--- config.mk ---
export PLATFORM = ihp-sg13g2
export DESIGN_NAME = cpu_with_memory
export DESIGN_NICKNAME = d
export VERILOG_FILES = /design/src/rtl/cpu_with_memory.sv
export SDC_FILE = /design/constraint.sdc
export NUM_CORES = 1
export LEC_CHECK = 0
export BUFFER_PORTS_ARGS = -buffer_cell sg13g2_buf_2
export CAP_MARGIN = 20
export CORE_MARGIN = 18
export CORE_UTILIZATION = 16
export DETAILED_ROUTE_END_ITERATION = 12
export GPL_ROUTABILITY_DRIVEN = 0
export PLACE_DENSITY = 0.72
export REMOVE_ABC_BUFFERS = 1
export SYNTH_ARGS = -nofsm -noshare
export SYNTH_HDL_FRONTEND = slang
export SYNTH_SLANG_ARGS = --single-unit
--- constraint.sdc ---
create_clock -name clk -period 1.7 [get_ports clk]
set_input_delay 0.17 -clock clk [delete_from_list [all_inputs] [get_ports clk]]
set_output_delay 0.17 -clock clk [all_outputs]
set_load 0.05 [all_outputs]
--- src/rtl/cpu_with_memory.sv ---
// Single-cycle 16-bit-instruction core with an 8x32 register file, 64x32 RAM, an SW input and an LED register.
// One instruction retires per clk edge. There is no backpressure; loads and stores complete in the same cycle.
module cpu_with_memory (
  input  logic        clk,
  input  logic        reset,
  input  logic [31:0] SW,
  output logic [31:0] LED
);

  localparam logic [3:0] OP_ADD  = 4'h1;
  localparam logic [3:0] OP_SUB  = 4'h2;
  localparam logic [3:0] OP_AND  = 4'h3;
  localparam logic [3:0] OP_OR   = 4'h4;
  localparam logic [3:0] OP_XOR  = 4'h5;
  localparam logic [3:0] OP_ADDI = 4'h6;
  localparam logic [3:0] OP_LD   = 4'h7;
  localparam logic [3:0] OP_ST   = 4'h8;
  localparam logic [3:0] OP_BEQ  = 4'h9;
  localparam logic [3:0] OP_JMP  = 4'hA;

  logic [5:0]  pc_q, pc_d;
  logic [31:0] rf_q [8];
  logic [31:0] ram_q [64];
  logic [31:0] led_q;

  logic [15:0] instr;
  logic [3:0]  op;
  logic [2:0]  rd, rs, rt;
  logic [31:0] imm;
  logic [31:0] rd_val, rs_val, rt_val, ea;
  logic [7:0]  addr;
  logic [31:0] ld_dat;
  logic        wr_en_d, st_en_d;
  logic [31:0] wr_dat_d;

  always_comb begin
    instr = 16'h0000;
    case (pc_q)
      6'd0:    instr = 16'h723E;
      6'd1:    instr = 16'h6241;
      6'd2:    instr = 16'h823F;
      6'd3:    instr = 16'hA000;
      default: instr = 16'h0000;
    endcase
  end

  assign op     = instr[15:12];
  assign rd     = instr[11:9];
  assign rs     = instr[8:6];
  assign rt     = instr[5:3];
  assign imm    = {{26{instr[5]}}, instr[5:0]};
  assign rd_val = (rd == 3'd0) ? 32'd0 : rf_q[rd];
  assign rs_val = (rs == 3'd0) ? 32'd0 : rf_q[rs];
  assign rt_val = (rt == 3'd0) ? 32'd0 : rf_q[rt];
  assign ea     = rs_val + imm;
  assign addr   = ea[7:0];
  assign LED    = led_q;

  // Data address decode: RAM low, SW and LED at the top two addresses.
  always_comb begin
    ld_dat = 32'd0;
    if (addr[7:6] == 2'b00) ld_dat = ram_q[addr[5:0]];
    else if (addr == 8'hFE) ld_dat = SW;
    else if (addr == 8'hFF) ld_dat = led_q;
  end

  always_comb begin
    pc_d     = pc_q + 6'd1;
    wr_en_d  = 1'b0;
    st_en_d  = 1'b0;
    wr_dat_d = 32'd0;
    case (op)
      OP_ADD:  begin wr_en_d = 1'b1; wr_dat_d = rs_val + rt_val; end
      OP_SUB:  begin wr_en_d = 1'b1; wr_dat_d = rs_val - rt_val; end
      OP_AND:  begin wr_en_d = 1'b1; wr_dat_d = rs_val & rt_val; end
      OP_OR:   begin wr_en_d = 1'b1; wr_dat_d = rs_val | rt_val; end
      OP_XOR:  begin wr_en_d = 1'b1; wr_dat_d = rs_val ^ rt_val; end
      OP_ADDI: begin wr_en_d = 1'b1; wr_dat_d = ea; end
      OP_LD:   begin wr_en_d = 1'b1; wr_dat_d = ld_dat; end
      OP_ST:   st_en_d = 1'b1;
      OP_BEQ:  if (rd_val == rs_val) pc_d = pc_q + 6'd1 + instr[5:0];
      OP_JMP:  pc_d = instr[5:0];
      default: ;
    endcase
  end

  always_ff @(posedge clk) begin
    if (!reset) begin
      pc_q  <= 6'd0;
      led_q <= 32'd0;
      for (int i = 0; i < 8; i++) rf_q[i] <= 32'd0;
    end else begin
      pc_q <= pc_d;
      if (wr_en_d && rd != 3'd0) rf_q[rd] <= wr_dat_d;
      if (st_en_d && addr == 8'hFF) led_q <= rd_val;
    end
  end

  // RAM has no reset; contents are undefined until software writes them.
  always_ff @(posedge clk) begin
    if (reset && st_en_d && addr[7:6] == 2'b00) ram_q[addr[5:0]] <= rd_val;
  end

endmodule

Word level (Yosys, flattened, before mapping)

Memories as Yosys holds them, arrays and structs flattened.
Index checks and enable logic that the tools add are counted.

Register bits: 38
Memory bits (writable): 2304
Output and inout port bits: 32
Logic and storage cells: 61
Memories kept: 2

Memory list:

| name  | words | width | read ports | clocked after memory_dff | write ports | line | RTL |
|---|---|---|---|---|---|---|---|
| ram_q | 64    | 32    | 1          | 0                        | 1           | 23   | `logic [31:0] ram_q [64];` |
| rf_q  | 8     | 32    | 3          | 0                        | 8           | 22   | `logic [31:0] rf_q [8];` |

$add $sub $neg: 5
Equal/unequal tests: 16
Muxes and demuxes: 21
Bitwise operators: 3
Reduce and logical (&&, ||, !) cells: 12

Operators with widths:

| operator              | number |
|---|---|
| $mux W32              | 7 |
| $pmux W32 S7          | 1 |
| $add A32 B32 Y32      | 2 |
| $pmux W16 S4          | 1 |
| $and A32 B32 Y32      | 1 |
| $eq A32 B32 Y1        | 1 |
| $or A32 B32 Y32       | 1 |
| $reduce_or A32 Y1     | 1 |
| $sub A32 B32 Y32      | 1 |
| $xor A32 B32 Y32      | 1 |
| $eq A4 B3 Y1 const B  | 4 |
| $eq A8 B8 Y1 const B  | 2 |
| $eq A4 B4 Y1 const B  | 3 |
| $eq A6 B2 Y1 const B  | 2 |
| $pmux W6 S2           | 1 |
| $logic_not A3 Y1      | 3 |
| $mux W1               | 9 |
| $eq A4 B2 Y1 const B  | 2 |
| $reduce_or A7 Y1      | 1 |
| $add A6 B1 Y6 const B | 1 |
| $add A6 B6 Y6         | 1 |
| $eq A6 B1 Y1 const B  | 1 |
| $logic_not A6 Y1      | 1 |
| $mux W6               | 1 |
| 5 further kinds       | 8 |

Longest topological paths before layout

Gate-level depths: netlist of run 1.

Depth after elaboration: 11
Mapped depth: 10
Mapped depth without buffers: 6

Least setup slack after synthesis of run 1

No wires, ideal clock.

Path type: reg-to-reg
Start point: reg pc_q[2]
End point: mem rf_q[1][29]
Setup time: 128 ps
Data arrival time: 1161 ps
Required time: 1572 ps
Slack: 411 ps
Stages on the path, launching flop included: 8
Path buffers: 1
Period minus slack after synthesis: 1289 ps
Cell sequence: dfrbpq_1 -> or4_1 -> buf_4 -> nor3_2 -> a21oi_2 -> nor4_2 -> mux2_1 -> o21ai_1

RTL lines:

| item                   | line | RTL |
|---|---|---|
| start, declared        | 21   | `logic [5:0] pc_q, pc_d;` |
| start signal, assigned | 93   | `pc_q <= pc_d;` |
| end, declared          | 22   |  |

==> flow_metrics.py, run 1 <==
metrics = {
    "sta": {
        "max-slew-margin-rel": 0.8975,
        "finClkSkew_ps": 4.673,
        "drv_fanout": 1,
        "drv_slew": 0,
        "setup_viol": 0,
        "tns_ps": 0,
        "period_share": 0.9334,
        "rsz0062_at_grt": "no",
        "fin_crit_ps": 1587,
        "worst_slew_pin_slew_ps": 257.0,
        "fmax_mhz": 630.2,
        "hold_viol": 0,
    },
    "clock_tree": {
        "ctsHoldBuffers": 0,
        "cts_max_level": 4,
        "clk_pin_slew_ps": 30,
        "cts_buffer_depth": 2,
        "ctsRootBufferMaster": "buf_8",
        "cts.sinks": 70,
        "cts-resized-gates": 0,
        "cts_inserted_buffers": 17,
        "cts_tree": "built",
        "cts_setup_buffers": 0,
        "clk_latency_ps": 300,
    },
    "worst_setup_path": {
        "path_max_fanout": 8,
        "slowest_delay_ps": 370,
        "rr_startpoint": "pc_q[2]$_SDFF_PN0_",
        "required_ps": 1870,
        "cpLargestDelayFamily": "simple AND/OR/NAND/NOR gates",
        "startpoint": "pc_q[2]$_SDFF_PN0_",
        "cp_slowest_cell": "or4_2",
        "cp.arrival_ps": 1750,
        "critical_path_buf_inv_count": 2,
        "cp-end-kind": "flop",
        "cp_cell_sequence": "or4_2 -> nor2_1 -> buf_1 -> buf_1 -> nor2_1 -> or4_1 -> nand3_1 -> nand4_1",
        "path_class": "reg -> reg",
        "cp-start-kind": "flop",
    },
    "routing": {
        "viasPerCell": 6.060,
        "wl_metal4_um": 677,
        "drt_iter0_markers": 249,
        "ant_nets": 0,
        "vias": 4266,
        "dr.pass1.iters": 4,
        "dr_wl_metal3_um": 8537,
        "drc": 0,
        "wl_um": 20070,
        "wl_metal2_um": 10830,
        "avgRoutedWirePerCell_um": 28.51,
    },
    "logic_synthesis": {
        "synth.top_cell.area_share": 0.4466,
        "synth_warnings": 4,
        "syn_inst": 519,
        "yosysTopAreaCell": "dfrbpq_1",
        "ys_seq_elements": 70,
        "ys_top_cells_by_area": "dfrbpq_1, a21oi_1, nor2_1",
        "avgSynthCellArea_sq_um": 14.79,
        "syn_area_sq_mm": 0.007679,
        "synth_flop_cell": "dfrbpq_1",
        "synthDistinctLibCells": 34,
        "ys_seq_area_frac": 0.4466,
    },
    "die": {
        "coreArea_sq_mm": 0.04706,
        "die_x_um": 255.1,
        "initial_utilization": 0.1632,
        "taps": 0,
        "die_y_um": 255.1,
        "io_pins": 66,
        "fp-row-count": 57,
        "die-area_sq_mm": 0.06506,
    },
    "placement": {
        "port_buffers": 65,
        "hpwl_um": 16290,
        "dp.cells": 677,
        "post_dp_cell_area_sq_mm": 0.008872,
    },
    "global_route": {
        "grt_overflow": 0,
        "antenna_found_initial": 0,
        "track_usage": 0.04128,
        "grt_max_degree": 17,
        "grt_pass1_wl_um": 30020,
        "grt_pass1_vias": 4215,
    },
    "power_and_ir_drop": {
        "p_leak_nw": 2373,
        "totalPowerFinal_w": 0.004849,
        "ir_worst_vdd_uv": 4962,
        "power_density_mw_per_mm2": 500.8,
    },
    "hold_path": {
        "hp-start": "SW[26]",
        "hp-class": "in -> reg",
    },
    "final_layout": {
        "drive_above_1_share": 0.1435,
        "sequential_cell_area_sq_mm": 0.003429,
        "nets": 730,
        "diodes": 0,
        "finalCoreUtilization": 0.2057,
        "mostFrequentLayoutCells": "dfrbpq_1, tiehi, buf_1",
        "nFillCells": 3351,
        "areaGrowthSynthToFinish_pct": 26.09,
        "final_cell_area_sq_mm": 0.009682,
        "fin_cells": 704,
        "multi_input_area_sq_mm": 0.003743,
    },
    "flow_run": {
        "maxCapViolCount": 0,
    },
    "run_status": {
        "violations": "fanout limit",
        "status": "complete, but fails checks",
    },
}
==> stage by stage <==
stage          setup WS [ps]  hold slack [ps]
4_1_cts                114.0            87.38
3_3_place_gp           168.5            289.7
3_5_place_dp           101.0            292.3
2_1_floorplan         -673.2            255.0
6_report               113.2            118.3
5_1_grt                34.61            98.06
==> flip-flops by register name (all words and copies together) (netlist names) <==
name  cells
LED      32
rf_q     32
pc_q      6
==> area by class of cell <==
cell class / count / area share
Multi-Input combinational cell: 385 / 0.3866
Sequential cell: 70 / 0.3542
Timing Repair Buffer: 134 / 0.1136
Clock buffer: 17 / 0.07740
Tie cell: 70 / 0.05247
Inverter: 18 / 0.01012
Clock inverter: 10 / 0.005622
==> synth_stat cells (13+ instances only) <==
| cell type | number |
|---|---|
| dfrbpq_1 | 70 |
| nand4_1 | 13 |
| nor2_1 | 55 |
| nand2_1 | 48 |
| a22oi_1 | 14 |
| nand3_1 | 42 |
| o21ai_1 | 39 |
| buf_1 | 29 |
| nor3_1 | 18 |
| a21oi_1 | 56 |
| inv_1 | 18 |
| a21o_1 | 15 |
==> report_power, final <==
part	switching (W)	internal, W
logic	0.000283	0.000148
clock network	0.000595	0.00142
registers	0.0000578	0.00234
total	0.000936	0.00391
==> path summary, 6_finish.rpt <==
| check | endpoint | slack (ps) | cells past startpoint |
|---|---|---|---|
| setup / recovery | rf_q[1][27]$_SDFFCE_PN0P_ | 110 | 8 |
| hold / removal | rf_q[1][26]$_SDFFCE_PN0P_ | 120 | 3 |
| setup reg to reg | rf_q[1][27]$_SDFFCE_PN0P_ | 110 | 8 |
| hold reg to reg | LED[28]$_SDFFE_PN0P_ | 300 | 2 |
==> worst min-delay path, stage by stage <==
cell	delay [ps]
buf_2	60
nand4_1	40
nand4_1	90
==> metal layers <==
layer,vias up,global-route usage,part of all wire
Metal3,129,0.06288,0.43
Metal5,-,0,0.0013
Metal2,1960,0.1068,0.54
Metal4,3,0.0001999,0.034
Metal1,2174,-,-
==> cell families (layout without fill, tap and decap cells) <==
kind of cell | after synthesis | in the layout | share of synthesized area
xor+xnor | 6 | 6 | 0.01134
flops | 70 | 70 | 0.4466
other cells | 1 | 70 | 0.0009452
mux | 6 | 6 | 0.01418
compound gates | 132 | 132 | 0.1720
buf+inv | 63 | 179 | 0.06569
simple gates | 241 | 241 | 0.2892
(Power assumes the default switching activity.)
==> inputs of run 2 (changes only) <==
Settings changed: BUFFER_PORTS_ARGS -buffer_cell sg13g2_buf_2 to unset, CORE_UTILIZATION 16 to 19, CTS_BUF_LIST set to sg13g2_buf_4, DONT_BUFFER_PORTS set to 1, PLACE_DENSITY 0.72 to 0.8.
Clock period 1.7 ns to 1.65 ns, I/O delays scaled along.
==> run 2 against run 1 <==
Against the previous run:
- the flow still finishes with violations (fanout limit)
- die area down 14%
- via count down 6.1%
- cell count down 9.2%
- largest power group unchanged
==> flow_metrics.py, run 2 (synthesized netlist as in run 1, its figures left out) <==
metrics = {
    "flow_run": {
        "maxCapViolCount": 0,
    },
    "sta": {
        "setup_viol": 0,
        "hold_viol": 0,
        "worst_slew_pin_slew_ps": 295.5,
        "holdWs_ps": 12.17,
        "period_share": 0.9386,
        "drv_slew": 0,
        "fmax_mhz": 645.7,
        "rsz0062_at_grt": "no",
        "max-slew-margin-rel": 0.8821,
        "tns_ps": 0,
        "finClkSkew_ps": 6.760,
        "drv_fanout": 1,
        "fin_crit_ps": 1549,
        "finalWorstSetupSlack_ps": 101.3,
    },
    "die": {
        "taps": 0,
        "io_pins": 66,
        "fp-row-count": 52,
        "die_y_um": 237.0,
        "initial_utilization": 0.1947,
        "coreArea_sq_mm": 0.03944,
        "die_x_um": 237.0,
        "die-area_sq_mm": 0.05618,
    },
    "routing": {
        "wl_um": 19280,
        "dr.pass1.iters": 4,
        "viasPerCell": 6.271,
        "drt_iter0_markers": 288,
        "drc": 0,
        "avgRoutedWirePerCell_um": 30.17,
        "ant_nets": 0,
        "vias": 4007,
    },
    "final_layout": {
        "fin_cells": 639,
        "sequential_cell_area_sq_mm": 0.003429,
        "nets": 665,
        "areaGrowthSynthToFinish_pct": 12.62,
        "diodes": 0,
        "nFillCells": 2799,
        "finalCoreUtilization": 0.2193,
        "mostFrequentLayoutCells": "dfrbpq_1, tiehi, buf_1",
        "multi_input_area_sq_mm": 0.003741,
        "drive_above_1_share": 0.06260,
    },
    "worst_setup_path": {
        "r2r_setup_slack_ps": 100,
        "worstRegToRegCells": 7,
        "cp-start-kind": "flop",
        "cp-end-kind": "flop",
        "reg2reg_to": "rf_q[1][29]$_SDFFCE_PN0P_",
        "cp_slowest_cell": "or4_1",
        "cp_cell_sequence": "or4_1 -> buf_1 -> nor3_2 -> a21oi_2 -> nor4_2 -> mux2_1 -> o21ai_1",
        "path_max_fanout": 7,
        "required_ps": 1810,
        "slowest_delay_ps": 290,
        "cp.arrival_ps": 1710,
        "rr_startpoint": "pc_q[5]$_SDFF_PN0_",
        "path_class": "reg -> reg",
    },
    "clock_tree": {
        "cts_tree": "built",
        "cts_max_level": 4,
        "clk_latency_ps": 290,
        "cts_inserted_buffers": 17,
        "cts.sinks": 70,
        "ctsRootBufferMaster": "buf_4",
        "clk_pin_slew_ps": 40,
        "cts_buffer_depth": 2,
    },
    "global_route": {
        "track_usage": 0.04648,
        "grt_pass1_vias": 4020,
        "grt_overflow": 0,
        "grt_pass1_wl_um": 28960,
        "grt_max_degree": 17,
        "antenna_found_initial": 0,
    },
    "run_status": {
        "status": "complete, but fails checks",
        "violations": "fanout limit",
    },
    "hold_path": {
        "hold_path_depth": 2,
        "holdPathEnd": "rf_q[1][23]$_SDFFCE_PN0P_",
        "hp-class": "in -> reg",
        "hp-start": "reset",
    },
    "placement": {
        "pre_cts_ws_ps": 43.19,
        "port_buffers": 0,
        "hpwl_um": 15690,
        "dp.cells": 607,
    },
    "power_and_ir_drop": {
        "p_leak_nw": 1942,
        "power_density_mw_per_mm2": 426.0,
        "ir_worst_vdd_uv": 3386,
    },
}
[run 2: changes by cell type in the layout (fill, tap and decap cells not counted), moves of 4 or more]
cell           previous run  this run
buf_2                    66         5
buf_1                    67        58
buf_4                     1        18
dlygate4sd3_1             0         4
buf_16                   16         0
[run 2: power breakdown]
part | internal, W | switching [W]
Combinational | 0.000131 | 0.000238
Clock | 0.000393 | 0.000424
Sequential | 0.00240 | 0.0000945
Total | 0.00293 | 0.000756
[run 2: timing repair]
item,in CTS,in global routing
hold buffers,3,1
endpoints found under the setup margin,0,30
setup buffers,0,1
hold endpoints to repair,4,1
resized for setup,0,1
[run 2: layout make-up]
type	count	area share
Clock buffer	17	0.02854
Clock inverter	10	0.006295
Inverter	18	0.01133
Multi-Input combinational cell	385	0.4326
Sequential cell	70	0.3966
Tie cell	70	0.05875
Timing Repair Buffer	69	0.06588
[run 2: through the flow]
stage / cell area, sq um / power (W)
6_report: 8647 / 0.003684
3_5_place_dp: 8270 / 0.002878
3_3_place_gp: 8270 / 0.002867
5_1_grt: 8647 / 0.003829
2_1_floorplan: 7773 / 0.002734
4_1_cts: 8620 / 0.003704
[run 2: how the worst max path moves through the flow]
stage / start / end / slack [ps] / cells past startpoint
after floorplan: pc_q[2]$_SDFF_PN0_ / LED[0]$_SDFFE_PN0P_ / -720 / 6
after global routing: pc_q[0]$_SDFF_PN0_ / rf_q[1][15]$_SDFFCE_PN0P_ / 0.09 / 7
after detailed placement: pc_q[2]$_SDFF_PN0_ / LED[20]$_SDFFE_PN0P_ / 40 / 8
after global placement: pc_q[2]$_SDFF_PN0_ / LED[20]$_SDFFE_PN0P_ / 140 / 8
after CTS: pc_q[2]$_SDFF_PN0_ / LED[20]$_SDFFE_PN0P_ / 40 / 8
final: pc_q[5]$_SDFF_PN0_ / rf_q[1][29]$_SDFFCE_PN0P_ / 100 / 7
[run 2: per-layer routing]
metal	vias up	global-route usage	wire length (um)
Metal2	1828	0.1171	9981
Metal5	-	0	8
Metal3	135	0.07289	8396
Metal4	2	0.0004641	890
Metal1	2042	-	-
[run 2: critical path, delay by kind of cell (launching register included)]
kind                   cells  cell delay (ps)
muxes                      1              210
AOI/OAI and AO/OA          2              190
buffers and inverters      1              150
DFF                        1              220
and+or+nand+nor            3              650
==> inputs of run 3 (changes only) <==
Settings changed: ABC_AREA set to 1, CAP_MARGIN 20 to 40, PLACE_DENSITY 0.8 to 0.79.
==> run 3 against run 2 <==
Against the previous run:
- the run ends with fanout limit, setup timing unresolved
- power is 7.5% higher
- largest cell class unchanged
- highest routed layer is now Metal4
- register-to-register slack lost 690 ps
- via count up 18%
==> flow_metrics.py, run 3 <==
metrics = {
    "sta": {
        "hold_viol": 0,
        "period_share": 1.359,
        "drv_slew": 0,
        "fin_crit_ps": 2242,
        "fmax_mhz": 446.1,
        "setup_viol": 32,
        "drv_fanout": 1,
        "rsz0062_at_grt": "yes",
        "worst_slew_pin_slew_ps": 301.1,
        "finClkSkew_ps": 12.56,
        "max-slew-margin-rel": 0.8799,
        "holdWs_ps": 67.20,
        "finalWorstSetupSlack_ps": -591.7,
        "tns_ps": -17600,
    },
    "routing": {
        "vias": 4719,
        "viasPerCell": 5.571,
        "dr.pass1.iters": 4,
        "drc": 0,
        "drt_iter0_markers": 285,
        "dr_wl_metal3_um": 9282,
        "ant_nets": 0,
        "wl_metal2_um": 11330,
        "wl_um": 21760,
        "wl_metal4_um": 1149,
        "avgRoutedWirePerCell_um": 25.69,
    },
    "flow_run": {
        "maxCapViolCount": 0,
    },
    "die": {
        "die_y_um": 238.4,
        "coreArea_sq_mm": 0.04048,
        "die-area_sq_mm": 0.05684,
        "initial_utilization": 0.1923,
        "taps": 0,
        "io_pins": 66,
        "die_x_um": 238.4,
        "fp-row-count": 53,
    },
    "power_and_ir_drop": {
        "totalPowerFinal_w": 0.003962,
        "power_density_mw_per_mm2": 393.8,
        "ir_worst_vdd_uv": 4489,
        "p_leak_nw": 1939,
    },
    "clock_tree": {
        "ctsRootBufferMaster": "buf_4",
        "cts_max_level": 4,
        "clk_latency_ps": 300,
        "cts.sinks": 70,
        "clk_pin_slew_ps": 50,
        "cts_tree": "built",
        "cts_inserted_buffers": 17,
        "cts_buffer_depth": 2,
    },
    "worst_setup_path": {
        "cp-end-kind": "flop",
        "required_ps": 1820,
        "cp-start-kind": "flop",
        "path_max_fanout": 8,
        "cp.arrival_ps": 2410,
        "path_class": "reg -> reg",
    },
    "final_layout": {
        "mostFrequentLayoutCells": "buf_1, inv_1, o21ai_1",
        "sequential_cell_area_sq_mm": 0.003433,
        "nets": 873,
        "multi_input_area_sq_mm": 0.003549,
        "drive_above_1_share": 0.1145,
        "fin_cells": 847,
        "diodes": 0,
        "areaGrowthSynthToFinish_pct": 29.25,
        "nFillCells": 2825,
        "final_cell_area_sq_mm": 0.01006,
        "layout_commonest_cell": "buf_1",
    },
    "logic_synthesis": {
        "ys_seq_area_frac": 0.4406,
        "synthDistinctLibCells": 30,
        "synth_comb_area_leader": "compound AO/OA/AOI/OAI gates",
        "synth_xor_area_frac": 0.01119,
        "syn_inst": 595,
        "synth_common_cells": "inv_1, o21ai_1, nand2_1, dfrbpq_1, a21oi_1",
        "ys_top_cells_by_area": "dfrbpq_1, o21ai_1, nand2_1",
        "yosysTopAreaCell": "dfrbpq_1",
        "synth_warnings": 4,
        "synth_compound_area_frac": 0.2267,
        "muxShareOfSynthArea": 0,
        "synth_flop_cell": "dfrbpq_1",
        "ys_seq_elements": 70,
        "synthMostInstantiatedCell": "inv_1",
        "yosys.area_share.simple": 0.2103,
        "avgSynthCellArea_sq_um": 13.08,
        "syn_area_sq_mm": 0.007784,
        "synth.top_cell.area_share": 0.4406,
    },
    "global_route": {
        "grt_pass1_wl_um": 32300,
        "grt_pass1_vias": 4540,
        "track_usage": 0.05005,
        "grt_max_degree": 22,
        "grt_overflow": 0,
        "antenna_found_initial": 0,
    },
    "placement": {
        "port_buffers": 0,
        "dp.cells": 772,
        "post_dp_cell_area_sq_mm": 0.009215,
        "hpwl_um": 16260,
    },
    "run_status": {
        "status": "complete, but fails checks",
        "violations": "fanout limit, setup timing",
    },
    "hold_path": {
        "hp-class": "in -> reg",
    },
}
==> run 3: changes by cell type after synthesis, sizes merged, moves of 7 or more <==
cell   delta
a21o     -15
a22oi    +16
and2      -7
and3      -8
buf      -10
inv      +82
nand2    +39
nand3    -21
nor2     -11
nor3     -12
nor4      -7
o21ai    +57
==> run 3: cell families (layout without fill, tap and decap cells) <==
| logic type | after synthesis | count (layout) |
|---|---|---|
| buffers and inverters | 135 | 318 |
| AOI/OAI and AO/OA | 188 | 188 |
| DFF | 70 | 70 |
| and+or+nand+nor | 195 | 195 |
| xor gates and xnor gates | 6 | 6 |
| other | 1 | 70 |
==> run 3: worst max-delay path, stage by stage, from the launching register on <==
cell and delay, ps:
dfrbpq_2 200, nor2_2 80, nand2_2 90, nor2_2 140, nand2_2 80, nor2_2 70, buf_2 90, nand2_2 70
buf_2 90, nor2_2 80, xnor2_1 130, nand4_1 160, nor3_2 130, nand2_1 90, nor2_2 100, buf_1 100
buf_8 90, a22oi_1 90, o21ai_1 120, nand2_1 60, o21ai_1 40
==> run 3: power by group <==
| part | switching (W) | total, W | internal (W) |
|---|---|---|---|
| logic | 0.000332 | 0.000542 | 0.000209 |
| registers | 0.000158 | 0.00258 | 0.00243 |
| clock network | 0.000440 | 0.000835 | 0.000393 |
| total | 0.000930 | 0.00396 | 0.00303 |
==> run 3: what timing repair did <==
action	in CTS	in global routing
pin swaps	5	26
setup endpoints to repair	57	59
hold buffers	3	0
setup buffers	32	13
resized for setup	27	14
hold endpoints to repair	21	0
==> run 3: cell type report <==
type	count	share of cell area
multi-input cells	389	0.3528
clock inverters	10	0.005410
clock buffers	17	0.02453
tie cells	70	0.05050
flip-flops and latches	70	0.3412
inverters	100	0.05555
repair buffers	191	0.1701
==> run 3: final timing paths <==
path | startpoint | to | slack (ps) | cells after the start
max | pc_q[4]$_SDFF_PN0_ | rf_q[1][13]$_SDFFCE_PN0P_ | -590 | 20
min | reset | pc_q[0]$_SDFF_PN0_ | 70 | 2
max reg2reg | pc_q[4]$_SDFF_PN0_ | rf_q[1][13]$_SDFFCE_PN0P_ | -590 | 20
min reg2reg | rf_q[1][8]$_SDFFCE_PN0P_ | rf_q[1][8]$_SDFFCE_PN0P_ | 320 | 2
==> run 3: metrics by stage <==
stage | utilization | setup slack, ps
final | 0.2485 | -591.7
after global routing | 0.2485 | -787.4
after CTS | 0.2454 | -479.9
after detailed placement | 0.2276 | -582.2
after global placement | 0.2276 | -404.9
after floorplan | - | -775.5
==> run 3: per-layer routing <==
layer	track usage	share of wire	up-vias
Metal5	0	0	-
Metal4	0.001519	0.053	0
Metal3	0.07789	0.43	181
Metal2	0.1262	0.52	2108
Metal1	-	-	2430
